==> src/rtl/timer_preset_loader.sv <==
// Keypad-side preset loader for the kitchen timer's BCD down-counter chain.
// Collects up to three digits as M:SS, validates on start, then pulses loadn once and enables counting.
module timer_preset_loader (
    input  logic       clock,
    input  logic       clear,
    input  logic       key_valid,
    input  logic [3:0] key_digit,
    input  logic       start,
    input  logic       cancel,
    input  logic       timer_zero,
    output logic [3:0] sec_ones,
    output logic [3:0] sec_tens,
    output logic [3:0] min_ones,
    output logic       loadn,
    output logic       en,
    output logic [1:0] digit_count,
    output logic       error,
    output logic       busy
);

    typedef enum logic [1:0] {
        IDLE  = 2'd0,
        ENTRY = 2'd1,
        LOAD  = 2'd2,
        RUN   = 2'd3
    } state_t;

    state_t     state, state_n;
    logic [3:0] sec_ones_n, sec_tens_n, min_ones_n;
    logic [1:0] digit_count_n;
    logic       error_n;
    logic       preset_zero;

    assign preset_zero = (sec_ones == 4'd0) && (sec_tens == 4'd0) && (min_ones == 4'd0);

    // NOTE: every variable gets a default before any branch, so no path leaves one unassigned and no latch is inferred.
    always_comb begin
        state_n       = state;
        sec_ones_n    = sec_ones;
        sec_tens_n    = sec_tens;
        min_ones_n    = min_ones;
        digit_count_n = digit_count;
        error_n       = 1'b0;

        if (cancel) begin
            state_n       = IDLE;
            sec_ones_n    = 4'd0;
            sec_tens_n    = 4'd0;
            min_ones_n    = 4'd0;
            digit_count_n = 2'd0;
        end else begin
            unique case (state)
                IDLE, ENTRY: begin
                    // start outranks key_valid; a key arriving with start is dropped silently
                    if (start) begin
                        if (state == IDLE || sec_tens > 4'd5 || preset_zero)
                            error_n = 1'b1;
                        else
                            state_n = LOAD;
                    end else if (key_valid) begin
                        if (key_digit <= 4'd9 && digit_count != 2'd3) begin
                            min_ones_n    = sec_tens;
                            sec_tens_n    = sec_ones;
                            sec_ones_n    = key_digit;
                            digit_count_n = digit_count + 2'd1;
                            state_n       = ENTRY;
                        end else begin
                            error_n = 1'b1;
                        end
                    end
                end
                LOAD: state_n = RUN;
                RUN: begin
                    if (timer_zero) begin
                        state_n       = IDLE;
                        sec_ones_n    = 4'd0;
                        sec_tens_n    = 4'd0;
                        min_ones_n    = 4'd0;
                        digit_count_n = 2'd0;
                    end
                end
                default: state_n = IDLE;
            endcase
        end
    end

    // Control outputs are registered from the next state so they line up with the state they describe.
    // NOTE: sequential state uses non-blocking assignments so all flops update together from pre-edge values.
    always_ff @(posedge clock or posedge clear) begin
        if (clear) begin
            state       <= IDLE;
            sec_ones    <= 4'd0;
            sec_tens    <= 4'd0;
            min_ones    <= 4'd0;
            digit_count <= 2'd0;
            loadn       <= 1'b1;
            en          <= 1'b0;
            error       <= 1'b0;
            busy        <= 1'b0;
        end else begin
            state       <= state_n;
            sec_ones    <= sec_ones_n;
            sec_tens    <= sec_tens_n;
            min_ones    <= min_ones_n;
            digit_count <= digit_count_n;
            loadn       <= (state_n != LOAD);
            en          <= (state_n == RUN);
            error       <= error_n;
            busy        <= (state_n == LOAD) || (state_n == RUN);
        end
    end

endmodule

==> config.mk <==
export PLATFORM = asap7
export DESIGN_NAME = timer_preset_loader
export DESIGN_NICKNAME = d
export VERILOG_FILES = /design/src/rtl/timer_preset_loader.sv
export SDC_FILE = /design/constraint.sdc
export NUM_CORES = 1
export LEC_CHECK = 0
export BUFFER_PORTS_ARGS = -buffer_cell BUFx4_ASAP7_75t_R
export CORE_ASPECT_RATIO = 1.2
export CORE_MARGIN = 1
export CORE_UTILIZATION = 40
export CORNER = BC
export DETAILED_ROUTE_END_ITERATION = 8
export GPL_ROUTABILITY_DRIVEN = 0
export SYNTH_ARGS = -nofsm -noshare
export SYNTH_HDL_FRONTEND = slang
export SYNTH_SLANG_ARGS = --single-unit
==> constraint.sdc <==
# times in ps, capacitances in fF
create_clock -name clock -period 240 [get_ports clock]
set_input_delay 12 -clock clock [delete_from_list [all_inputs] [get_ports clock]]
set_output_delay 12 -clock clock [all_outputs]
set_load 5 [all_outputs]
==> reports/results.ini, run 1 <==
[synth]
avgSynthCellArea_sq_um = 0.148
synth_top_area_frac = 0.506
synth_common_cells = INVx1 (26), DFFASRHQNx1 (19), OAI22x1 (12), OAI21x1 (5), OA21x2 (4)
syn_area_sq_um = 14.2
synthCells = 96
ys_seq_elements = 19
seq_area_frac_synth = 0.506
yosysTopAreaCell = DFFASRHQNx1
ys.flop_type = DFFASRHQNx1
async_flop_share = 1.00
synthDistinctLibCells = 24
yosys_warnings = 1
synth_most_common_cell = INVx1
synth_area_leaders = DFFASRHQNx1 (51%), OAI22x1 (12%), INVx1 (8.0%)

[final_layout]
fillers = 197
drive_gt1_frac = 0.324
multi_input_area_sq_um = 5.21
stdcell_area_sq_um = 19.5
fin_nets = 159
instances_no_fill = 194
regArea_sq_um = 7.20
area_growth_syn_to_layout_pct = 37.1
n_antenna_cell = 0

[timing]
setup_violations = 0
max_freq_mhz = 5330
fin_crit_ps = 188
setup-tns-final_ps = 0
finalHoldViolCount = 0
skew_ps = 3.90
slew_violations = 0
rsz0062_at_grt = no
finalCritPeriodShare = 0.782
slew_headroom = 0.631
tightest_slew_ps = 118

[pwr]
power.static_leakage_nw = 8.78
peakVddDrop_uv = 6850
switching_share = 0.337
clkPwrFrac = 0.375
powerDensity_mw_per_mm2 = 11400
seq_power_share = 0.371
p_sw_mw = 0.0748
p_comb_frac = 0.253
p_int_mw = 0.147

[clock_network]
clock_latency_ps = 35
root_buffer = BUFx2
cts.clk_slew.worst_paths_ps = 24
cts_buffers = 3
cts.htree.levels = 1
clockBufferDepth = 2
cts.sinks = 19
tritoncts = done
cts_setup_buffers = 0

[detailed_routing]
via_per_inst = 5.27
wirelength_m2_microns = 99
num_vias = 1023
drc = 0
ant_nets = 0
route.m3.wl_microns = 127
highest_layer = M5
drt_iter0_drc = 33
dr_wl_m4_microns = 22
routed_wl_microns = 260
wl_per_cell_microns = 1.34
drt_first_pass_iters = 4

[die]
pin_count = 28
die_y_microns = 8.53
num_rows = 23
fp.coreArea_sq_um = 33.5
initial_utilization = 0.424
fp.dieW_microns = 7.44
dieArea_sq_um = 63.5

[worst_setup_path]
cp.arrival_ps = 209
critPathSlowestCell = DFFASRHQNx1
setup.worst_path.class = reg2reg
r2r_cells = 5
path_cells = OR2x2 -> AND5x1 -> OR3x1 -> BUFx3 -> OAI22x1
cp.depth = 5
start_kind = flip-flop
path_buf_inv = 1
cp_slowest_stage_delay_ps = 59
worst-path-max-fanout = 13
cp-end-kind = flip-flop
worstPathRequired_ps = 261
path_delay_family = simple AND/OR/NAND/NOR gates

[hold_path]
hold_class = in2reg
min_path_cells = 3

[placement]
portBuffers = 27
place_area_sq_um = 18.6
dpl.hpwl_microns = 204
dp.cells = 184

[global_route]
track_usage = 0.0530
gr-total-overflow = 0
grt_max_degree = 20
grt_pass1_vias = 1013
grt_pass1_wl_microns = 433

[status]
status = finished, final reports clean

[run]
cap_violations = 0

-- registers in the layout, summed over array words and instances (netlist names) --
signal and count:
digit_count 2, sec_ones 4, busy 1, state 1, min_ones 4, sec_tens 4
loadn 1, en 1, error 1
-- cell usage in the layout, fill, tap and decap left out --
| master | count |
|---|---|
| AND3x1 | 2 |
| AND4x1 | 3 |
| AND5x1 | 1 |
| AO21x1 | 2 |
| AO32x1 | 1 |
| AOI21x1 | 1 |
| BUFx12 | 1 |
| BUFx2 | 9 |
| BUFx3 | 1 |
| BUFx4 | 27 |
| DFFASRHQNx1 | 19 |
| INVx1 | 26 |
| INVx2 | 1 |
| NAND2x1 | 1 |
| NOR2x1 | 2 |
| NOR3x1 | 1 |
| OA211x2 | 2 |
| OA21x2 | 4 |
| OAI21x1 | 5 |
| OAI22x1 | 12 |
| OR2x2 | 2 |
| OR3x1 | 3 |
| OR4x1 | 2 |
| TIEHIx1 | 19 |
| XOR2x2 | 1 |
-- layout make-up --
type                            count  area share
Clock buffer                        4      0.0232
Multi-Input combinational cell     45       0.267
Tap cell                           46      0.0688
Timing Repair Buffer               34       0.168
Tie cell                           19      0.0426
Inverter                           27      0.0613
Sequential cell                    19       0.369
-- worst reg2reg max path, stage delays in order (launching register included) --
cell and delay [ps]:
DFFASRHQNx1 59, OR2x2 25, AND5x1 23, OR3x1 22, BUFx3 25, OAI22x1 21
-- power by group through the flow --
| stage | clock [mW] | sequential, mW | combinational, mW |
|---|---|---|---|
| 5_1_grt | 0.0867 | 0.0828 | 0.0590 |
| 2_1_floorplan | 0 | 0.0843 | 0.0426 |
| 4_1_cts | 0.0843 | 0.0825 | 0.0567 |
| 6_report | 0.0834 | 0.0825 | 0.0563 |
| 3_5_place_dp | 0 | 0.0850 | 0.0545 |
| 3_3_place_gp | 0 | 0.0849 | 0.0542 |
-- per-stage QoR --
stage / util / setup slack (ps) / hold WS (ps) / power (mW)
2_1_floorplan: - / 62.5 / 12.7 / 0.127
3_3_place_gp: 0.555 / 59.5 / 27.2 / 0.139
3_5_place_dp: 0.555 / 57.3 / 27.4 / 0.139
4_1_cts: 0.582 / 54.3 / 1.04 / 0.224
5_1_grt: 0.582 / 48.1 / 0.805 / 0.228
6_report: 0.582 / 52.4 / 1.74 / 0.222
-- logic make-up (layout without fill, tap and decap cells) --
group	after synthesis	count (layout)	synth area share
xor+xnor	1	1	0.0113
other cells	1	19	0.00307
flops	19	19	0.506
compound gates	27	27	0.238
buf+inv	31	65	0.125
simple gates	17	17	0.117
-- path summary, 6_finish.rpt --
path                           startpoint  slack, ps          end
min                                cancel          2           en
min reg2reg                   min_ones[2]         42  min_ones[2]
min in group asynchronous           clear          8  sec_tens[1]
max reg2reg                digit_count[0]         52  min_ones[1]
max                        digit_count[0]         52  min_ones[1]
max in group asynchronous           clear        186        loadn
-- layer usage --
| layer | up-vias | global-route usage |
|---|---|---|
| M3 | 47 | 0.109 |
| M2 | 560 | 0.109 |
| M5 | 0 | 0.0212 |
| M1 | 402 | - |
| M4 | 14 | 0.0202 |
| M7 | - | 0 |
| M6 | 0 | 0 |
-- repair_timing --
| item | 4_1_cts | 5_1_grt |
|---|---|---|
| hold endpoints to repair | 6 | 0 |
| endpoints found under the setup margin | 0 | 0 |
| hold buffers | 6 | 0 |
| resized for setup | 0 | 0 |
(Power assumes the default switching activity.)
==> inputs of run 2 (changes only) <==
--- a/config.mk
+++ b/config.mk
@@ -12,6 +12,7 @@
 export CORNER = BC
 export DETAILED_ROUTE_END_ITERATION = 8
 export GPL_ROUTABILITY_DRIVEN = 0
+export PLACE_DENSITY = 0.66
 export SYNTH_ARGS = -nofsm -noshare
 export SYNTH_HDL_FRONTEND = slang
 export SYNTH_SLANG_ARGS = --single-unit
==> constraint.sdc (replaced) <==
# times in ps, capacitances in fF
create_clock -name clock -period 170 [get_ports clock]
set_input_delay 8.5 -clock clock [delete_from_list [all_inputs] [get_ports clock]]
set_output_delay 8.5 -clock clock [all_outputs]
set_load 5 [all_outputs]
==> reports/results.ini, run 2 (synthesis results as in run 1) <==
[status]
status = finished, final reports clean

[timing]
fin_crit_ps = 166  ; -21.9 ps
setup_violations = 0  ; unchanged
setup_slack_ps = 4.27  ; -48.1 ps
finalCritPeriodShare = 0.975  ; +0.193
rsz0062_at_grt = no
tightest_slew_ps = 51.3  ; -66.7 ps
skew_ps = 2.92  ; -0.977 ps
max_freq_mhz = 6030  ; +13%
slew_headroom = 0.840  ; +0.209
setup-tns-final_ps = 0  ; unchanged
finalHoldViolCount = 0  ; unchanged
slew_violations = 0  ; unchanged

[die]
fp.dieW_microns = 7.44  ; unchanged
dieArea_sq_um = 63.5  ; unchanged
fp.coreArea_sq_um = 33.5  ; unchanged
pin_count = 28  ; unchanged
die_y_microns = 8.53  ; unchanged
initial_utilization = 0.424  ; unchanged
num_rows = 23  ; unchanged

[clock_network]
cts_resized = 0  ; unchanged
cts.clk_slew.worst_paths_ps = 24  ; about the same
cts.htree.levels = 1  ; unchanged
clockBufferDepth = 2  ; unchanged
tritoncts = done
cts_setup_buffers = 0  ; unchanged
cts_buffers = 3  ; unchanged
clock_latency_ps = 34  ; about the same
root_buffer = BUFx2
cts.sinks = 19  ; unchanged

[global_route]
gr-total-overflow = 0  ; unchanged
track_usage = 0.0569  ; +0.00394
grt_pass1_vias = 1095  ; +8.1%
grt_max_degree = 15  ; -25%
grt_pass1_wl_microns = 461  ; +6.5%

[detailed_routing]
ant_nets = 0  ; unchanged
wl_per_cell_microns = 1.31  ; -2.2%
drt_iter0_drc = 33  ; unchanged
via_per_inst = 5.10  ; -3.3%
num_vias = 1066  ; +4.2%
route.m3.wl_microns = 139  ; +9.4%
wirelength_m2_microns = 104  ; +5.1%
routed_wl_microns = 274  ; +5.4%
drc = 0  ; unchanged
dr_wl_m4_microns = 18  ; -18%
drt_first_pass_iters = 2  ; -2

[final_layout]
drive_gt1_frac = 0.393  ; +0.0683
n_antenna_cell = 0  ; unchanged
fillers = 193  ; -2.0%
top_regs = min_ones x4, sec_ones x4, sec_tens x4
final_cell_mix = BUFx4 (27), INVx1 (26), DFFASRHQNx1 (19), TIEHIx1 (19), BUFx3 (13)
layout_commonest_cell = BUFx4
area_growth_syn_to_layout_pct = 46.6
fin_nets = 174  ; +9.4%

[worst_setup_path]
worst-path-max-fanout = 13  ; unchanged
setup.worst_path.class = reg2reg
cp-end-kind = flip-flop
cp.arrival_ps = 185  ; -23 ps
start_kind = flip-flop
worstPathRequired_ps = 190  ; -71 ps

[pwr]
powerDensity_mw_per_mm2 = 13900  ; +22%
power.static_leakage_nw = 10.5  ; +20%
peakVddDrop_uv = 6990  ; +2.0%

[placement]
post-place-ws_ps = 10.3  ; -47.0 ps
dpl.hpwl_microns = 221  ; +8.4%
portBuffers = 27  ; unchanged

[run]
cap_violations = 0  ; unchanged

[hold_path]
hold_class = in2reg

## run 2: cell types whose count changed in the layout (fill, tap and decap cells not counted), sizes merged
| cell | delta |
|---|---|
| BUF | +15 |
## run 2: per-stage QoR
stage	area (sq um)	hold WS, ps	total power, mW	std cells	utilization
after floorplan	15.2	9.16	0.180	114	-
after global placement	20.0	22.8	0.206	197	0.596
after detailed placement	20.0	22.8	0.207	197	0.596
after CTS	20.9	1.81	0.291	209	0.622
after global routing	20.9	0.257	0.301	209	0.622
final	20.9	1.86	0.290	209	0.622
## run 2: routing by layer
| metal | global-route usage | part of all wire | vias up |
|---|---|---|---|
| M1 | - | - | 432 |
| M2 | 0.113 | 0.38 | 577 |
| M3 | 0.119 | 0.51 | 44 |
| M4 | 0.0240 | 0.066 | 13 |
| M5 | 0.0219 | 0.040 | 0 |
| M6 | 0 | 0 | 0 |
| M7 | 0 | 0 | - |
## run 2: worst max-delay path, stage by stage (launching register included)
cell and delay [ps]:
DFFASRHQNx1 50, OR2x2 23, AND5x2 20, OR3x1 22
BUFx6f 18, OAI22x1 13
## run 2: final cells by class
class | instances | area (sq um) | area share
sequential | 19 | 7.20 | 0.345
inverter | 27 | 1.20 | 0.0573
tie | 19 | 0.831 | 0.0398
multi-input combinational | 45 | 5.38 | 0.258
tap | 46 | 1.34 | 0.0643
clock buffer | 4 | 0.292 | 0.0140
timing repair buffer | 49 | 4.62 | 0.222
## run 2: worst paths after layout
| path | from | to | slack (ps) | cells after the start |
|---|---|---|---|---|
| setup / recovery | digit_count[1] | sec_ones[0] | 4 | 5 |
| hold / removal | key_digit[2] | sec_ones[2] | 2 | 4 |
| setup reg to reg | digit_count[1] | sec_ones[0] | 4 | 5 |
| hold reg to reg | min_ones[1] | min_ones[1] | 41 | 1 |
| max in group asynchronous | clear | loadn | 110 | 5 |
| min in group asynchronous | clear | en | 6 | 4 |
## run 2: repair_timing
item / 4_1_cts / 5_1_grt
endpoints found under the setup margin: 0 / 0
hold buffers: 8 / 0
endpoints found under the hold margin: 11 / 0
## run 2: where the power goes
part	switching [mW]	internal, mW	leakage, nW
Combinational	0.0493	0.0439	8.38
Sequential	0.00480	0.109	1.96
Clock	0.0513	0.0315	0.174
==> inputs of run 3 (changes only) <==
--- a/config.mk
+++ b/config.mk
@@ -6,13 +6,13 @@
 export NUM_CORES = 1
 export LEC_CHECK = 0
 export BUFFER_PORTS_ARGS = -buffer_cell BUFx4_ASAP7_75t_R
-export CORE_ASPECT_RATIO = 1.2
+export CORE_ASPECT_RATIO = 1.1
 export CORE_MARGIN = 1
-export CORE_UTILIZATION = 40
+export CORE_UTILIZATION = 47
 export CORNER = BC
 export DETAILED_ROUTE_END_ITERATION = 8
 export GPL_ROUTABILITY_DRIVEN = 0
-export PLACE_DENSITY = 0.66
+export PLACE_DENSITY = 0.75
 export SYNTH_ARGS = -nofsm -noshare
 export SYNTH_HDL_FRONTEND = slang
 export SYNTH_SLANG_ARGS = --single-unit
==> reports/results.ini, run 3 (synthesis results as in run 1) <==
[worst_setup_path]
critPathCapture = sec_ones[3]
critPathLaunch = digit_count[0]
path_cells = OR2x2 -> AND5x2 -> OR3x1 -> BUFx6f -> OAI22x1
reg2reg_to = sec_ones[3]
timing.rr.start = digit_count[0]
critPathSlowestCell = DFFASRHQNx1
setup.worst_path.class = reg2reg
r2r_cells = 5  ; unchanged
worstPathRequired_ps = 190  ; about the same
worst-path-max-fanout = 7  ; -6
cp_slowest_stage_delay_ps = 55  ; +5 ps
cp-end-kind = flip-flop
cp.arrival_ps = 190  ; +5 ps
r2r_setup_slack_ps = -0.03  ; -4 ps
start_kind = flip-flop

[global_route]
grt_max_degree = 17  ; +2
grt_pass1_wl_microns = 450  ; -2.4%
gr-total-overflow = 0  ; unchanged
grt_pass1_vias = 1056  ; -3.6%
track_usage = 0.0626  ; +0.00564

[final_layout]
final_cell_mix = BUFx4 (27), INVx1 (26), DFFASRHQNx1 (19), TIEHIx1 (19), OAI22x1 (12)
drive_gt1_frac = 0.389  ; -0.00375
n_antenna_cell = 0  ; unchanged
top_regs = min_ones x4, sec_ones x4, sec_tens x4
layout_commonest_cell = BUFx4
area_growth_syn_to_layout_pct = 46.7  ; about the same
fin_nets = 173  ; -0.57%

[timing]
slew_violations = 0  ; unchanged
skew_ps = 2.86  ; -0.0601 ps
max_freq_mhz = 5880  ; -2.5%
finalHoldViolCount = 0  ; unchanged
setup_violations = 1  ; +1
rsz0062_at_grt = yes
slew_headroom = 0.683  ; -0.157
setup_slack_ps = -0.0260  ; -4.29 ps
finalCritPeriodShare = 1.00  ; +0.0253
whs_ps = 1.77  ; -0.0849 ps
fin_crit_ps = 170  ; +4.29 ps
tightest_slew_ps = 101  ; +50.1 ps

[placement]
post-place-ws_ps = 5.92  ; -4.38 ps
portBuffers = 27  ; unchanged
dpl.hpwl_microns = 212  ; -4.1%

[detailed_routing]
num_vias = 1068  ; +0.19%
ant_nets = 0  ; unchanged
drt_first_pass_iters = 2  ; unchanged
drc = 0  ; unchanged
dr_wl_m4_microns = 27  ; +50%
route.m3.wl_microns = 139  ; unchanged
routed_wl_microns = 267  ; -2.6%
via_per_inst = 5.24  ; +2.6%
wl_per_cell_microns = 1.31  ; -0.17%
wirelength_m2_microns = 87  ; -16%
drt_iter0_drc = 28  ; -15%

[clock_network]
cts.sinks = 19  ; unchanged
cts_setup_buffers = 0  ; unchanged
cts.htree.levels = 1  ; unchanged
clockBufferDepth = 2  ; unchanged
tritoncts = done
root_buffer = BUFx2
cts.clk_slew.worst_paths_ps = 25  ; about the same
clock_latency_ps = 34  ; about the same
cts_buffers = 3  ; unchanged

[die]
initial_utilization = 0.484  ; +0.0598
fp.dieW_microns = 7.25  ; -2.7%
pin_count = 28  ; unchanged
fp.coreArea_sq_um = 29.4  ; -12%
dieArea_sq_um = 56.3  ; -11%
num_rows = 21  ; -8.7%
die_y_microns = 7.77  ; -8.9%

[run]
cap_violations = 0  ; unchanged

[pwr]
peakVddDrop_uv = 8360  ; +20%
powerDensity_mw_per_mm2 = 15500  ; +12%
power.static_leakage_nw = 10.6  ; +0.58%

[status]
violations = setup timing
status = finished, violations left

[hold_path]
hold_class = in2reg

## run 3: cell types whose count changed in the layout (fill, tap and decap cells not counted)
cell / delta
BUFx3: -2
BUFx12: +1
BUFx2: -1
BUFx6f: +1
## run 3: worst min path at each step
stage	start	end	cells past startpoint
2_1_floorplan	key_digit[0]	sec_ones[0]	2
3_3_place_gp	cancel	busy	2
3_5_place_dp	cancel	busy	2
4_1_cts	key_digit[0]	sec_ones[0]	4
5_1_grt	timer_zero	busy	3
6_report	timer_zero	busy	3
## run 3: what timing repair did
| item | 4_1_cts | 5_1_grt |
|---|---|---|
| resized for setup | 0 | 2 |
| setup endpoints to repair | 0 | 11 |
| hold buffers | 7 | 1 |
| endpoints found under the hold margin | 17 | 1 |
## run 3: where the power goes
part / switching (mW) / leakage, nW / internal (mW) / total (mW)
Sequential: 0.00514 / 1.96 / 0.109 / 0.114
Clock: 0.0528 / 0.359 / 0.0636 / 0.116
Combinational: 0.0491 / 8.26 / 0.0447 / 0.0938
Total: 0.107 / 10.6 / 0.217 / 0.324
## run 3: critical path: cells and delay by family, from the launching register on
kind / cells / cell delay [ps]
AND/OR/NAND/NOR: 3 / 70
AO/OA/AOI/OAI: 1 / 10
buffers and inverters: 1 / 20
flip-flops: 1 / 55
## run 3: layout make-up
class / count / area [sq um]
Tie cell: 19 / 0.831
Fill cell: 183 / 8.51
Sequential cell: 19 / 7.20
Inverter: 27 / 1.20
Clock buffer: 4 / 0.452
Multi-Input combinational cell: 45 / 5.38
Tap cell: 42 / 1.22
Timing Repair Buffer: 48 / 4.59
## run 3: per-layer routing
layer | track usage | vias up | part of all wire
M1 | - | 430 | -
M2 | 0.125 | 563 | 0.33
M3 | 0.134 | 59 | 0.52
M4 | 0.0250 | 16 | 0.10
M5 | 0.0206 | 0 | 0.045
M6 | 0 | 0 | 0
M7 | 0 | - | 0
## run 3: stage by stage
stage          std cells  instance area [sq um]   util  power, mW  setup TNS [ps]
5_1_grt              204                   20.9  0.710      0.333           -31.4
2_1_floorplan        114                   15.2      -      0.180           -45.4
3_5_place_dp         191                   19.7  0.670      0.205               0
4_1_cts              202                   20.7  0.703      0.323               0
3_3_place_gp         191                   19.7  0.670      0.205               0
6_report             204                   20.9  0.710      0.324         -0.0260
